File: config.mk
export PLATFORM = ihp-sg13g2
export DESIGN_NAME = seg_display_arbiter_flat
export DESIGN_NICKNAME = d
export VERILOG_FILES = /design/src/rtl/seg_display_arbiter_if.sv /design/src/rtl/seg_display_arbiter.sv /design/src/flat_wrapper.sv
export SDC_FILE = /design/constraint.sdc
export NUM_CORES = 1
export LEC_CHECK = 0
export BUFFER_PORTS_ARGS = -buffer_cell sg13g2_buf_2
export CORE_AREA = 20 20 170 99
export CTS_CLUSTER_SIZE = 5
export DETAILED_ROUTE_END_ITERATION = 16
export DIE_AREA = 0 0 190 119
export SETUP_SLACK_MARGIN = 0.02
export SYNTH_ARGS = -nofsm -noshare
export SYNTH_HDL_FRONTEND = slang
export SYNTH_SLANG_ARGS = --single-unit
export TNS_END_PERCENT = 100
File: constraint.sdc
create_clock -name clk -period 2.3 [get_ports clk]
set_input_delay 0.46 -clock clk [delete_from_list [all_inputs] [get_ports clk]]
set_output_delay 0.46 -clock clk [all_outputs]
set_load 0.03 [all_outputs]
File: src/rtl/seg_display_arbiter_if.sv
// Request/data/display bundle between the two sources and the
// 7-segment display arbiter.
interface seg_display_arbiter_if;
  logic [1:0] req;
  logic [1:0] blink;
  logic [3:0] src0_hex1;
  logic [3:0] src0_hex0;
  logic [3:0] src1_hex1;
  logic [3:0] src1_hex0;
  logic [1:0] grant;
  logic       en7Seg;
  logic [3:0] hex1;
  logic [3:0] hex0;

  modport master (
    output req, blink,
    output src0_hex1, src0_hex0,
    output src1_hex1, src1_hex0,
    input  grant, en7Seg, hex1, hex0
  );

  modport slave (
    input  req, blink,
    input  src0_hex1, src0_hex0,
    input  src1_hex1, src1_hex0,
    output grant, en7Seg, hex1, hex0
  );
endinterface

File: src/rtl/seg_display_arbiter.sv
// Round-robin owner of the 2-digit hex display driver with a
// minimum hold time and per-source blink gating of the enable.
module seg_display_arbiter #(
  parameter int CLK_PER_TICK = 50000,
  parameter int MIN_HOLD     = 500,
  parameter int BLINK_TICKS  = 250
) (
  input  logic clk,
  input  logic rst,
  seg_display_arbiter_if.slave bus
);

  localparam int PW = $clog2(CLK_PER_TICK);
  localparam int HW = $clog2(MIN_HOLD + 1);
  localparam int BW = (BLINK_TICKS > 1) ? $clog2(BLINK_TICKS) : 1;

  localparam logic [PW-1:0] PRE_MAX  = PW'(CLK_PER_TICK - 1);
  localparam logic [HW-1:0] HOLD_MAX = HW'(MIN_HOLD);
  localparam logic [BW-1:0] BLK_MAX  = BW'(BLINK_TICKS - 1);

  typedef enum logic [1:0] {
    IDLE,
    OWN0,
    OWN1
  } state_t;

  state_t        state_q, state_d;
  logic [PW-1:0] pre_q, pre_d;
  logic [HW-1:0] hold_q, hold_d;
  logic [BW-1:0] bcnt_q, bcnt_d;
  logic          phase_q, phase_d;
  logic          ptr_q, ptr_d;
  logic [1:0]    grant_q, grant_d;
  logic          en_q, en_d;
  logic [3:0]    hex1_q, hex1_d;
  logic [3:0]    hex0_q, hex0_d;

  logic tick;
  logic owned;
  logic expired;
  logic enter;
  logic own_d;

  assign tick    = (pre_q == PRE_MAX);
  assign owned   = (state_q != IDLE);
  assign expired = (hold_q == HOLD_MAX);

  always_comb begin
    state_d = state_q;
    unique case (state_q)
      IDLE: begin
        if (bus.req == 2'b11)
          state_d = ptr_q ? OWN0 : OWN1;
        else if (bus.req[0])
          state_d = OWN0;
        else if (bus.req[1])
          state_d = OWN1;
      end
      OWN0: begin
        if (!bus.req[0])
          state_d = bus.req[1] ? OWN1 : IDLE;
        else if (expired && bus.req[1])
          state_d = OWN1;
      end
      OWN1: begin
        if (!bus.req[1])
          state_d = bus.req[0] ? OWN0 : IDLE;
        else if (expired && bus.req[0])
          state_d = OWN0;
      end
      default: state_d = IDLE;
    endcase
  end

  assign enter = (state_d != IDLE) && (state_d != state_q);
  assign own_d = (state_d == OWN1);

  // a switch on a tick edge restarts the new owner's counters
  always_comb begin
    pre_d   = tick ? '0 : pre_q + 1'b1;
    hold_d  = hold_q;
    bcnt_d  = bcnt_q;
    phase_d = phase_q;
    ptr_d   = ptr_q;
    if (enter) begin
      hold_d  = '0;
      bcnt_d  = '0;
      phase_d = 1'b1;
      ptr_d   = own_d;
    end else if (owned && tick) begin
      if (!expired)
        hold_d = hold_q + 1'b1;
      if (bcnt_q == BLK_MAX) begin
        bcnt_d  = '0;
        phase_d = ~phase_q;
      end else begin
        bcnt_d = bcnt_q + 1'b1;
      end
    end
  end

  always_comb begin
    grant_d = 2'b00;
    en_d    = 1'b0;
    hex1_d  = hex1_q;
    hex0_d  = hex0_q;
    unique case (state_d)
      OWN0: begin
        grant_d = 2'b01;
        hex1_d  = bus.src0_hex1;
        hex0_d  = bus.src0_hex0;
      end
      OWN1: begin
        grant_d = 2'b10;
        hex1_d  = bus.src1_hex1;
        hex0_d  = bus.src1_hex0;
      end
      default: ;
    endcase
    if (state_d != IDLE)
      en_d = !bus.blink[own_d] || phase_d;
  end

  always_ff @(posedge clk or posedge rst) begin
    if (rst) begin
      state_q <= IDLE;
      pre_q   <= '0;
      hold_q  <= '0;
      bcnt_q  <= '0;
      phase_q <= 1'b0;
      ptr_q   <= 1'b1;
      grant_q <= 2'b00;
      en_q    <= 1'b0;
      hex1_q  <= 4'h0;
      hex0_q  <= 4'h0;
    end else begin
      state_q <= state_d;
      pre_q   <= pre_d;
      hold_q  <= hold_d;
      bcnt_q  <= bcnt_d;
      phase_q <= phase_d;
      ptr_q   <= ptr_d;
      grant_q <= grant_d;
      en_q    <= en_d;
      hex1_q  <= hex1_d;
      hex0_q  <= hex0_d;
    end
  end

  assign bus.grant  = grant_q;
  assign bus.en7Seg = en_q;
  assign bus.hex1   = hex1_q;
  assign bus.hex0   = hex0_q;

endmodule

File: src/flat_wrapper.sv
// flat-port wrapper written by rule: the top's interface ports become plain ports
module seg_display_arbiter_flat 
#(
  parameter int CLK_PER_TICK = 50000,
  parameter int MIN_HOLD     = 500,
  parameter int BLINK_TICKS  = 250
)
  (clk, rst, bus_req, bus_blink, bus_src0_hex1, bus_src0_hex0, bus_src1_hex1, bus_src1_hex0, bus_grant, bus_en7Seg, bus_hex1, bus_hex0);
  seg_display_arbiter_if bus_i ();
  input  logic clk;
  input  logic rst;
  input wire logic [$bits(bus_i.req)-1:0] bus_req;
  input wire logic [$bits(bus_i.blink)-1:0] bus_blink;
  input wire logic [$bits(bus_i.src0_hex1)-1:0] bus_src0_hex1;
  input wire logic [$bits(bus_i.src0_hex0)-1:0] bus_src0_hex0;
  input wire logic [$bits(bus_i.src1_hex1)-1:0] bus_src1_hex1;
  input wire logic [$bits(bus_i.src1_hex0)-1:0] bus_src1_hex0;
  output wire logic [$bits(bus_i.grant)-1:0] bus_grant;
  output wire logic [$bits(bus_i.en7Seg)-1:0] bus_en7Seg;
  output wire logic [$bits(bus_i.hex1)-1:0] bus_hex1;
  output wire logic [$bits(bus_i.hex0)-1:0] bus_hex0;
  assign bus_i.req = bus_req;
  assign bus_i.blink = bus_blink;
  assign bus_i.src0_hex1 = bus_src0_hex1;
  assign bus_i.src0_hex0 = bus_src0_hex0;
  assign bus_i.src1_hex1 = bus_src1_hex1;
  assign bus_i.src1_hex0 = bus_src1_hex0;
  assign bus_grant = bus_i.grant;
  assign bus_en7Seg = bus_i.en7Seg;
  assign bus_hex1 = bus_i.hex1;
  assign bus_hex0 = bus_i.hex0;
  seg_display_arbiter #(.CLK_PER_TICK(CLK_PER_TICK), .MIN_HOLD(MIN_HOLD), .BLINK_TICKS(BLINK_TICKS)) u_core (.clk(clk), .rst(rst), .bus(bus_i));
endmodule
# After elaboration in Yosys (flattened, before gate mapping)
# Cells that the tools add are included.
classes:
  n_addsub: 3
  order_cmp: 1
  n_eq_ne: 10
  mux: 27
  bitwise_logic: 1
  n_reduce_logical: 12
ops:
  columns: ["op", "n"]
  rows:
  - ["$mux W9", 3]
  - ["$mux W8", 3]
  - ["$mux W2", 9]
  - ["$add A16 B1 Y16 const B", 1]
  - ["$eq A16 B16 Y1 const B", 1]
  - ["$mux W16", 1]
  - ["$pmux W4 S2", 2]
  - ["$add A9 B1 Y9 const B", 1]
  - ["$eq A9 B9 Y1 const B", 1]
  - ["$add A8 B1 Y8 const B", 1]
  - ["$eq A8 B8 Y1 const B", 1]
  - ["$reduce_bool A2 Y1", 4]
  - ["$mux W1", 7]
  - ["$eq A2 B2 Y1 const B", 3]
  - ["$pmux W2 S3", 1]
  - ["$eq A2 B1 Y1 const B", 2]
  - ["$logic_and A1 B1 Y1", 4]
  - ["$pmux W2 S2", 1]
  - ["$logic_not A2 Y1", 1]
  - ["$lt A1 B2 Y1 const B", 1]
  - ["$ne A2 B2 Y1", 1]
  - ["$ne A2 B2 Y1 const B", 1]
  - ["$reduce_and A2 Y1", 1]
  - ["$logic_not A1 Y1", 1]
  - ["other kinds (2)", 2]
word_totals:
  register_bits: 48
  inputBits: 22
  elab_cells: 64

# Logic depth before layout (Yosys ltp)
# Gate-level depths: netlist of the first run.
depth:
  ltp_word: 11
  mapped_depth: 8
  depth_no_buf: 6

# Worst setup path before layout of the first run
# No wires, ideal clock.
synth_timing:
  kind: "register to register"
  start: "reg u_core.hold_q[6]"
  end: "reg u_core.hex1_q[3] (netlist: u_core.bus.hex1[3])"
  setup_time_ns: 0.118
  t_arrival_ns: 1.244
  t_required_ns: 2.182
  slack_ns: 0.938
  stages_incl_launch_ff: 8
  n_path_buf: 1
  period_less_slack_ns: 1.362
  path_cell_list: "dfrbpq_1 > nand4_1 > nor4_2 > mux2_1 > nand2_1 > nand3_1 > buf_8 > mux2_1"
synth_between:
  elab_chain_len: 7
  word_cells_on_any_way: 12
  cone_classes: "eq/ne: 3; mux: 6; reduce/logical: 3"
synth_rtl:
  columns: ["element", "line_no", "rtl"]
  rows:
  - ["start, declared", "seg_display_arbiter.sv:29", "logic [HW-1:0] hold_q, hold_d;"]
  - ["start signal, assigned", "seg_display_arbiter.sv:139", "hold_q <= hold_d;"]
  - ["$eq A9 B9 Y1 (*)", "seg_display_arbiter.sv:46", "assign expired = (hold_q == HOLD_MAX);"]
  - ["$logic_and A1 B1 Y1, on equally long branches", "seg_display_arbiter.sv:68, seg_display_arbiter.sv:62", null]
  - ["$mux W2, on equally long branches", "seg_display_arbiter.sv:68, seg_display_arbiter.sv:62", null]
  - ["$mux W2, on equally long branches", "seg_display_arbiter.sv:66, seg_display_arbiter.sv:60", null]
  - ["$pmux W2 S3 (*)", "seg_display_arbiter.sv:50", "unique case (state_q)"]
  - ["$eq A2 B2 Y1 or $eq A2 B1 Y1 (tied branches)", "seg_display_arbiter.sv:107", "unique case (state_d)"]
  - ["$pmux W4 S2 or $reduce_bool A2 Y1 (tied branches)", null, null]
  - ["end signal, assigned", "seg_display_arbiter.sv:134", "hex1_q <= 4'h0;"]
  - ["end signal, assigned", "seg_display_arbiter.sv:145", "hex1_q <= hex1_d;"]
  - ["end, declared", "seg_display_arbiter.sv:35", "logic [3:0] hex1_q, hex1_d;"]
# Mark *: on every way between the ends. The rest lies on a longest branch, timed or not.
# A chain may end at the register's enable or synchronous reset.

# Worst setup path in the final report of the first run
layout_timing:
  start: "reg u_core.hold_q[6]"
  end: "reg u_core.hex0_q[0] (netlist: u_core.bus.hex0[0])"
layout_between:
  elab_chain_len: 7
  word_cells_on_any_way: 12
  cone_classes: "eq/ne: 3; mux: 6; reduce/logical: 3"
layout_rtl:
  columns: ["element", "line_no", "rtl"]
  rows:
  - ["$eq A9 B9 Y1 (*)", "seg_display_arbiter.sv:46", null]
  - ["$logic_and A1 B1 Y1, on equally long branches", "seg_display_arbiter.sv:68, seg_display_arbiter.sv:62", null]
  - ["$mux W2, on equally long branches", "seg_display_arbiter.sv:68, seg_display_arbiter.sv:62", null]
  - ["$mux W2, on equally long branches", "seg_display_arbiter.sv:66, seg_display_arbiter.sv:60", null]
  - ["$pmux W2 S3 (*)", "seg_display_arbiter.sv:50", null]
  - ["$eq A2 B2 Y1 or $eq A2 B1 Y1 (tied branches)", "seg_display_arbiter.sv:107", null]
  - ["$pmux W4 S2 or $reduce_bool A2 Y1 (tied branches)", null, null]
  - ["end signal, assigned", "seg_display_arbiter.sv:135", "hex0_q <= 4'h0;"]
  - ["end signal, assigned", "seg_display_arbiter.sv:146", "hex0_q <= hex0_d;"]
  - ["end, declared", "seg_display_arbiter.sv:36", "logic [3:0] hex0_q, hex0_d;"]
# Marks and branches as above.

==> results of run 1 <==
logic make-up after synthesis:
family / synth area share, %
compound gates: 7.33
xor+xnor: 7.28
buf+inv: 5.46
flops: 51.4
mux: 7.33
simple gates: 21.2
worst min path at each step:
| stage | from | to | slack, ps | cells past startpoint |
|---|---|---|---|---|
| 2_1_floorplan | u_core.pre_q[11] | u_core.pre_q[11] | 260 | 1 |
| 3_3_place_gp | u_core.pre_q[11] | u_core.pre_q[11] | 280 | 1 |
| 3_5_place_dp | u_core.pre_q[11] | u_core.pre_q[11] | 290 | 1 |
| 4_1_cts | u_core.pre_q[11] | u_core.pre_q[11] | 290 | 1 |
| 5_1_grt | u_core.pre_q[11] | u_core.pre_q[11] | 300 | 1 |
| 6_report | u_core.pre_q[11] | u_core.pre_q[11] | 280 | 1 |
state kept, by name (all words and copies together) (netlist names):
name               cells
u_core.pre_q          16
u_core.hold_q          9
u_core.bcnt_q          8
u_core.bus.hex0        4
u_core.bus.hex1        4
u_core.bus.grant       2
u_core.bus.en7Seg      1
u_core.phase_q         1
u_core.ptr_q           1
worst max-delay path, cell delays in order, from the launching register on:
cell      delay (ps)
dfrbpq_1         200
nand4_1          290
nor4_2           310
mux2_1           220
nand2_1           40
nand3_1          130
buf_1            210
mux2_1           180
power by group:
group | total (uW) | internal, uW | switching (uW)
sequential | 1150 | 1130 | 22.0
clock | 493 | 290 | 202
combinational | 205 | 96.8 | 109
routing by layer:
metal   routed length, um  vias to the layer above
Metal2               3410                      842
Metal5                  0                        -
Metal3               3620                        2
Metal1                  -                      986
Metal4                  2                        0
placed cells by master, fill, tap and decap left out:
cell type / count
and3_1: 1
nor4_2: 2
nand3_1: 7
a22oi_1: 1
or3_1: 3
a221oi_1: 2
buf_2: 32
inv_1: 19
xnor2_1: 16
mux2_1: 10
or2_1: 4
nor2_1: 22
or4_1: 1
mux2_2: 7
nor4_1: 4
nor3_1: 11
and4_1: 2
inv_2: 1
nand2_1: 15
dfrbpq_1: 46
buf_8: 9
buf_1: 17
nor2b_1: 2
nand4_1: 11
a21oi_1: 16
nand3b_1: 4
and2_1: 4
xor2_1: 6
o21ai_1: 15
nand2b_1: 6
cell usage after synthesis (3+ instances only):
cell type,count,share of area (%)
and2_1,4,0.83
buf_8,4,2.2
nand4_1,11,2.7
o21ai_1,15,3.1
xnor2_1,16,5.3
nand3_1,7,1.4
nand2b_1,6,1.2
nand2_1,15,2.5
mux2_2,7,3.2
nor3_1,11,2.3
dfrbpq_1,46,51
mux2_1,10,4.1
nand3b_1,4,1.2
a21oi_1,16,3.3
or3_1,3,0.87
inv_1,17,2.1
nor4_1,4,0.99
or2_1,4,0.83
nor2_1,22,3.6
xor2_1,6,2.0
cell type report:
type / instances / area (um2)
Timing Repair Buffer: 49 / 414
Clock inverter: 2 / 10.9
Fill cell: 677 / 6440
Clock buffer: 9 / 212
Multi-Input combinational cell: 172 / 1890
Inverter: 18 / 99.8
Sequential cell: 46 / 2250
metrics by stage:
| step | setup slack (ps) | util, % | cell area, um2 | hold WS (ps) |
|---|---|---|---|---|
| after floorplan | 829 | - | 4380 | 263 |
| after global placement | 658 | 41.1 | 4660 | 276 |
| after detailed placement | 615 | 41.1 | 4660 | 287 |
| after CTS | 596 | 43.1 | 4880 | 287 |
| after global routing | 465 | 43.1 | 4880 | 302 |
| final | 597 | 43.1 | 4880 | 284 |
==> impl_metrics.py, run 1 <==
metrics = {
    "die": {
        "chipHeight_um": 119,
        "core_mm2": 0.0113,
        "die_area_mm2": 0.0226,
        "rows": 20,
        "initial_core_util_pct": 38.7,
        "n_tap_cell": 0,
        "die_x_um": 190,
        "pin_count": 33,
    },
    "grt": {
        "grt_util_all_layers_pct": 4.38,
        "gr-max-usage-layer": "Metal2",
        "grt-ovfl-total": 0,
        "use_metal3_pct": 8.56,
        "first_global_vias": 1988,
        "use_metal4_pct": 0,
        "grt_antenna_before_repair": 0,
        "grt_max_degree": 9,
        "use_metal2_pct": 8.94,
        "grt_pass1_wl_mm": 11.5,
    },
    "synth": {
        "ys.flop_type": "dfrbpq_1",
        "yosysSeqAreaShare_pct": 51.4,
        "synth.cell_area_mm2": 0.00438,
        "syn_inst": 244,
        "synth.net_count": 266,
        "yosys_warnings": 1,
        "ys_ff_latch": 46,
        "synth_cell_types": 31,
        "postSynthAreaPerCell_um2": 18.0,
    },
    "clocking": {
        "hold_buffers": 0,
        "cts.repair.resized": 0,
        "cts_setup_buffers": 0,
        "clk_pin_slew_worst_paths_ps": 30,
        "clock_latency_ps": 170,
        "tritoncts": "done",
        "cts_buffers": 9,
        "cts_num_sinks": 46,
        "htreeDepth": 3,
        "clockRootBuffer": "buf_8",
        "clock_path_buffers": 2,
    },
    "final_layout": {
        "drive_gt1_share_pct": 17.2,
        "finalNonFillerCells": 296,
        "diodes": 0,
        "nets": 318,
        "area_growth_pct": 11.3,
    },
    "place": {
        "gp_congestion": 0.494,
        "hpwlAfterDp_mm": 5.60,
        "dp_cells": 285,
        "io_buffer_count": 32,
    },
    "critical_path": {
        "reg2reg_to": "u_core.bus.hex0[0]",
        "cp.arrival_ps": 1760,
        "critical_path_required_ps": 2350,
        "r2r_setup_slack_ps": 600,
        "crit_type": "register to register",
        "critPathCaptureType": "register",
        "worstRegToRegCells": 7,
        "crit_start": "u_core.hold_q[6]",
        "r2r_start": "u_core.hold_q[6]",
        "worstSetupStartpointType": "register",
        "crit_end": "u_core.bus.hex0[0]",
        "critical_path_peak_fanout": 8,
    },
    "timing": {
        "worstMarginPinSlew_ps": 564,
        "period_needed_ps": 1700,
        "clock_skew_ps": 4.61,
        "setup_viol": 0,
        "drv_slew": 0,
        "fin_setup_tns_ps": 0,
        "rsz0062_at_grt": "false",
        "timing.fmax_mhz": 587,
        "drv_fanout": 0,
        "hold_viol": 0,
        "finalCritPeriodShare_pct": 74.0,
        "relSlewSlack_pct": 77.5,
    },
    "detailed_routing": {
        "first_pass_iters": 4,
        "postRouteAntennaNets": 0,
        "vias": 1830,
        "detail_route.iter0.violations": 46,
        "avgRoutedWirePerCell_um": 23.8,
        "drc": 0,
        "vias_per_cell": 6.18,
        "postRouteWirelength_mm": 7.03,
    },
    "hold_path": {
        "hold_class": "register to register",
    },
    "power_and_ir_drop": {
        "vdd_drop_max_mv": 3.74,
        "p_per_area_mw_per_mm2": 378,
        "p_leak_uw": 0.428,
        "p_total_uw": 1850,
    },
    "flow_run": {
        "maxCapViolCount": 0,
    },
    "outcome": {
        "outcome": "completed",
    },
}
Note: power is estimated with default switching activity, not from simulation.
==> run 2: changes to the inputs <==
Clock period 2.3 ns to 1.43 ns, I/O delays scaled along.
==> impl_metrics.py, run 2 (synthesis results as in run 1) <==
metrics = {
    "detailed_routing": {
        "postRouteWirelength_mm": 7.32,
        "vias_per_cell": 6.00,
        "postRouteAntennaNets": 0,
        "detail_route.iter0.violations": 81,
        "drc": 0,
        "metal2_length_mm": 3.46,
        "first_pass_iters": 4,
        "vias": 1903,
        "route.metal4.wl_um": 63,
        "avgRoutedWirePerCell_um": 23.1,
        "wl_metal3_mm": 3.79,
    },
    "die": {
        "core_mm2": 0.0113,
        "chipHeight_um": 119,
        "die_area_mm2": 0.0226,
        "pin_count": 33,
        "die_x_um": 190,
        "n_tap_cell": 0,
        "initial_core_util_pct": 38.7,
        "rows": 20,
    },
    "final_layout": {
        "area_growth_pct": 17.6,
        "nFillCells": 667,
        "diodes": 0,
        "largest_reg_flops": 16,
        "final_area_mm2": 0.00515,
        "nets": 339,
        "drive_gt1_share_pct": 21.8,
        "top_regs": "u_core.pre_q (16), u_core.hold_q (9), u_core.bcnt_q (8)",
        "final_common_cell": "dfrbpq_1",
        "regMostFlops": "u_core.pre_q",
        "mostFrequentLayoutCells": "41 x dfrbpq_1, 35 x buf_2, 28 x buf_1",
        "finalNonFillerCells": 317,
        "fin_util_pct": 45.5,
    },
    "critical_path": {
        "max_stage_delay_ps": 190,
        "cp_cell_sequence": "nand4_1, buf_2, a21oi_2, a221oi_1, nand3b_1, buf_8, mux2_2, mux2_1",
        "worstSetupStartpointType": "register",
        "critical_path_peak_fanout": 8,
        "critPathCaptureType": "register",
        "critical_path_required_ps": 1480,
        "cp.arrival_ps": 1380,
        "crit_slowest_cell": "dfrbpq_1",
        "crit_type": "register to register",
    },
    "clocking": {
        "cts_buffers": 9,
        "tritoncts": "done",
        "clk_pin_slew_worst_paths_ps": 30,
        "clockRootBuffer": "buf_8",
        "htreeDepth": 3,
        "clock_path_buffers": 2,
        "cts_num_sinks": 46,
        "clock_latency_ps": 170,
        "hold_buffers": 0,
    },
    "grt": {
        "grt-ovfl-total": 0,
        "grt_pass1_wl_mm": 11.9,
        "grt_max_degree": 9,
        "first_global_vias": 2067,
        "grt_util_all_layers_pct": 4.53,
        "grt_antenna_before_repair": 0,
    },
    "timing": {
        "rsz0062_at_grt": "true",
        "timing.fmax_mhz": 754,
        "drv_slew": 0,
        "worstMarginPinSlew_ps": 265,
        "finalCritPeriodShare_pct": 92.8,
        "fin_setup_tns_ps": 0,
        "drv_fanout": 0,
        "hold_viol": 0,
        "relSlewSlack_pct": 89.4,
        "setup_viol": 0,
        "clock_skew_ps": 5.79,
        "period_needed_ps": 1330,
    },
    "power_and_ir_drop": {
        "vdd_drop_max_mv": 4.81,
        "p_per_area_mw_per_mm2": 583,
        "p_total_uw": 3000,
        "p_leak_uw": 0.415,
    },
    "place": {
        "hpwlAfterDp_mm": 5.74,
        "place_area_mm2": 0.00483,
        "gp_congestion": 0.495,
        "io_buffer_count": 32,
        "dp_cells": 299,
    },
    "hold_path": {
        "hold_class": "register to register",
    },
    "flow_run": {
        "maxCapViolCount": 0,
    },
    "outcome": {
        "outcome": "completed",
    },
}
run 2: repair_timing:
item | in CTS | in global routing
endpoints found under the setup margin | 1 | 25
resized for setup | 1 | 12
pin swaps | 1 | 7
setup buffers | 0 | 7
run 2: worst paths after layout:
kind / endpoint / slack, ps / depth (start not counted) / startpoint
min in group asynchronous: u_core.pre_q[5] / 470 / 2 / rst
hold reg to reg: u_core.pre_q[11] / 280 / 1 / u_core.pre_q[11]
max in group asynchronous: u_core.pre_q[14] / 660 / 4 / rst
setup reg to reg: u_core.bus.hex0[0] / 100 / 8 / u_core.hold_q[4]
setup / recovery: u_core.bus.hex0[0] / 100 / 8 / u_core.hold_q[4]
hold / removal: u_core.pre_q[11] / 280 / 1 / u_core.pre_q[11]
run 2: critical path: cells and delay by family, from the launching register on:
kind / cells / cell delay [ps]
compound gates: 2 / 130
buf+inv: 2 / 270
flops: 1 / 190
mux: 2 / 260
simple gates: 2 / 360
run 2: per-stage QoR:
step | hold WS [ps] | setup WS [ps]
4_1_cts | 286 | 22.3
2_1_floorplan | 263 | 68.1
6_report | 284 | 104
3_5_place_dp | 281 | 27.9
3_3_place_gp | 277 | 52.9
5_1_grt | 289 | 7.64
run 2: layer usage:
layer,global-route usage (%),part of all wire (%),vias up
Metal1,-,-,1025
Metal2,9.57,47,854
Metal3,8.64,52,24
Metal4,0,0.86,0
Metal5,0,0,-
run 2: final cells by class:
type | count | area [um2] | area share (%)
repair buffers | 70 | 659 | 12.8
inverters | 18 | 99.8 | 1.94
clock buffers | 9 | 212 | 4.12
flip-flops and latches | 46 | 2260 | 43.9
multi-input cells | 172 | 1910 | 37.1
clock inverters | 2 | 10.9 | 0.211
run 2: power by group:
| part | internal [uW] | switching [uW] | total (uW) |
|---|---|---|---|
| sequential | 1810 | 30.4 | 1840 |
| clock | 467 | 324 | 791 |
| combinational | 183 | 188 | 371 |
| total | 2460 | 542 | 3000 |
==> run 3: changes to the inputs <==
==> constraint.sdc (replaced) <==
create_clock -name clk -period 1.43 [get_ports clk]
set_input_delay 0.143 -clock clk [delete_from_list [all_inputs] [get_ports clk]]
set_output_delay 0.143 -clock clk [all_outputs]
set_load 0.03 [all_outputs]
==> impl_metrics.py, run 3 (synthesis results as in run 1) <==
metrics = {
    "clocking": {
        "clock_path_buffers": 2,
        "clockRootBuffer": "buf_8",
        "clock_latency_ps": 170,
        "clk_pin_slew_worst_paths_ps": 30,
        "cts_buffers": 9,
        "htreeDepth": 3,
        "tritoncts": "done",
        "cts_num_sinks": 46,
        "hold_buffers": 0,
    },
    "final_layout": {
        "fin_util_pct": 45.0,
        "top_regs": "u_core.pre_q (16), u_core.hold_q (9), u_core.bcnt_q (8)",
        "diodes": 0,
        "largest_reg_flops": 16,
        "area_growth_pct": 16.3,
        "nets": 332,
        "regMostFlops": "u_core.pre_q",
        "mostFrequentLayoutCells": "46 x dfrbpq_1, 38 x buf_2, 20 x nor2_1",
        "drive_gt1_share_pct": 21.6,
        "finalNonFillerCells": 310,
        "final_common_cell": "dfrbpq_1",
    },
    "power_and_ir_drop": {
        "clockPowerShare_pct": 26.3,
        "vdd_drop_max_mv": 4.84,
        "p_sw_share_pct": 18.0,
        "p_per_area_mw_per_mm2": 588,
        "internal_power_uw": 2460,
        "seq_power_share_pct": 61.5,
        "power_switching_uw": 540,
        "p_comb_share_pct": 12.2,
        "p_leak_uw": 0.414,
    },
    "place": {
        "dp_cells": 297,
        "io_buffer_count": 32,
        "gp_congestion": 0.495,
        "place_ws_ps": -13.3,
        "hpwlAfterDp_mm": 5.73,
    },
    "hold_path": {
        "min_path_cells": 2,
        "hold_class": "input pin to register",
    },
    "die": {
        "rows": 20,
        "chipHeight_um": 119,
        "initial_core_util_pct": 38.7,
        "die_area_mm2": 0.0226,
        "pin_count": 33,
        "core_mm2": 0.0113,
        "n_tap_cell": 0,
        "die_x_um": 190,
    },
    "grt": {
        "grt_antenna_before_repair": 0,
        "grt_util_all_layers_pct": 4.39,
        "grt_max_degree": 9,
        "first_global_vias": 1991,
        "grt_pass1_wl_mm": 11.7,
        "grt-ovfl-total": 0,
    },
    "timing": {
        "period_needed_ps": 1340,
        "clock_skew_ps": 4.35,
        "holdWs_ps": 164,
        "drv_slew": 0,
        "fin_ws_ps": 87.6,
        "rsz0062_at_grt": "false",
        "timing.fmax_mhz": 745,
        "hold_viol": 0,
        "finalCritPeriodShare_pct": 93.9,
        "worstMarginPinSlew_ps": 268,
        "fin_setup_tns_ps": 0,
        "relSlewSlack_pct": 89.3,
        "drv_fanout": 0,
        "setup_viol": 0,
    },
    "flow_run": {
        "maxCapViolCount": 0,
    },
    "detailed_routing": {
        "vias": 1869,
        "avgRoutedWirePerCell_um": 23.4,
        "detail_route.iter0.violations": 55,
        "first_pass_iters": 4,
        "drc": 0,
        "postRouteAntennaNets": 0,
        "postRouteWirelength_mm": 7.26,
        "vias_per_cell": 6.03,
    },
    "critical_path": {
        "critical_path_peak_fanout": 7,
        "cp.arrival_ps": 1390,
        "r2r_setup_slack_ps": 90,
        "crit_type": "register to register",
        "critical_path_required_ps": 1480,
        "worstSetupStartpointType": "register",
        "worstRegToRegCells": 9,
        "critPathCaptureType": "register",
    },
    "outcome": {
        "outcome": "completed",
    },
}
run 3: power by group through the flow:
stage | Sequential [uW] | Combinational [uW] | Clock (uW)
6_report | 1840 | 367 | 787
5_1_grt | 1840 | 392 | 853
4_1_cts | 1840 | 372 | 812
3_5_place_dp | 1850 | 368 | 0
3_3_place_gp | 1860 | 361 | 0
2_1_floorplan | 1910 | 198 | 0
run 3: what timing repair did:
action | in CTS | in global routing
setup buffers | 1 | 1
gates resized for setup | 2 | 3
pin swaps | 1 | 2
endpoints found under the setup margin | 7 | 24
run 3: layout make-up:
cell class / count / area [um2]
fillers: 681 / 6220
clock buffers: 9 / 212
multi-input cells: 172 / 1910
inverters: 18 / 99.8
clock inverters: 2 / 10.9
repair buffers: 63 / 613
flip-flops and latches: 46 / 2250
run 3: through the flow:
stage	power, uW	instance area [um2]
2_1_floorplan	2110	4380
3_3_place_gp	2220	4830
6_report	3000	5100
4_1_cts	3030	5070
5_1_grt	3090	5100
3_5_place_dp	2220	4830
run 3: worst max-delay path: stages, from the launching register on:
cell	delay, ps
dfrbpq_1	200
nand4_1	110
buf_2	110
nor4_2	140
buf_1	160
o21ai_1	70
a21oi_1	80
or2_1	180
buf_8	120
nand2b_1	60
run 3: path summary, 6_finish.rpt:
check                            startpoint                 end
setup / recovery           u_core.hold_q[5]      u_core.phase_q
hold / removal             bus_src1_hex1[3]  u_core.bus.hex1[3]
setup reg to reg           u_core.hold_q[5]      u_core.phase_q
hold reg to reg             u_core.pre_q[2]     u_core.pre_q[2]
max in group asynchronous               rst  u_core.bus.hex0[0]
min in group asynchronous               rst     u_core.pre_q[3]
run 3: metal layers:
| metal | part of all wire, % | global-route usage, % | routed length [um] | vias up |
|---|---|---|---|---|
| Metal5 | 0.055 | 0 | 4 | - |
| Metal4 | 1.0 | 0 | 73 | 2 |
| Metal3 | 52 | 8.64 | 3770 | 24 |
| Metal2 | 47 | 8.92 | 3420 | 832 |
| Metal1 | - | - | - | 1011 |
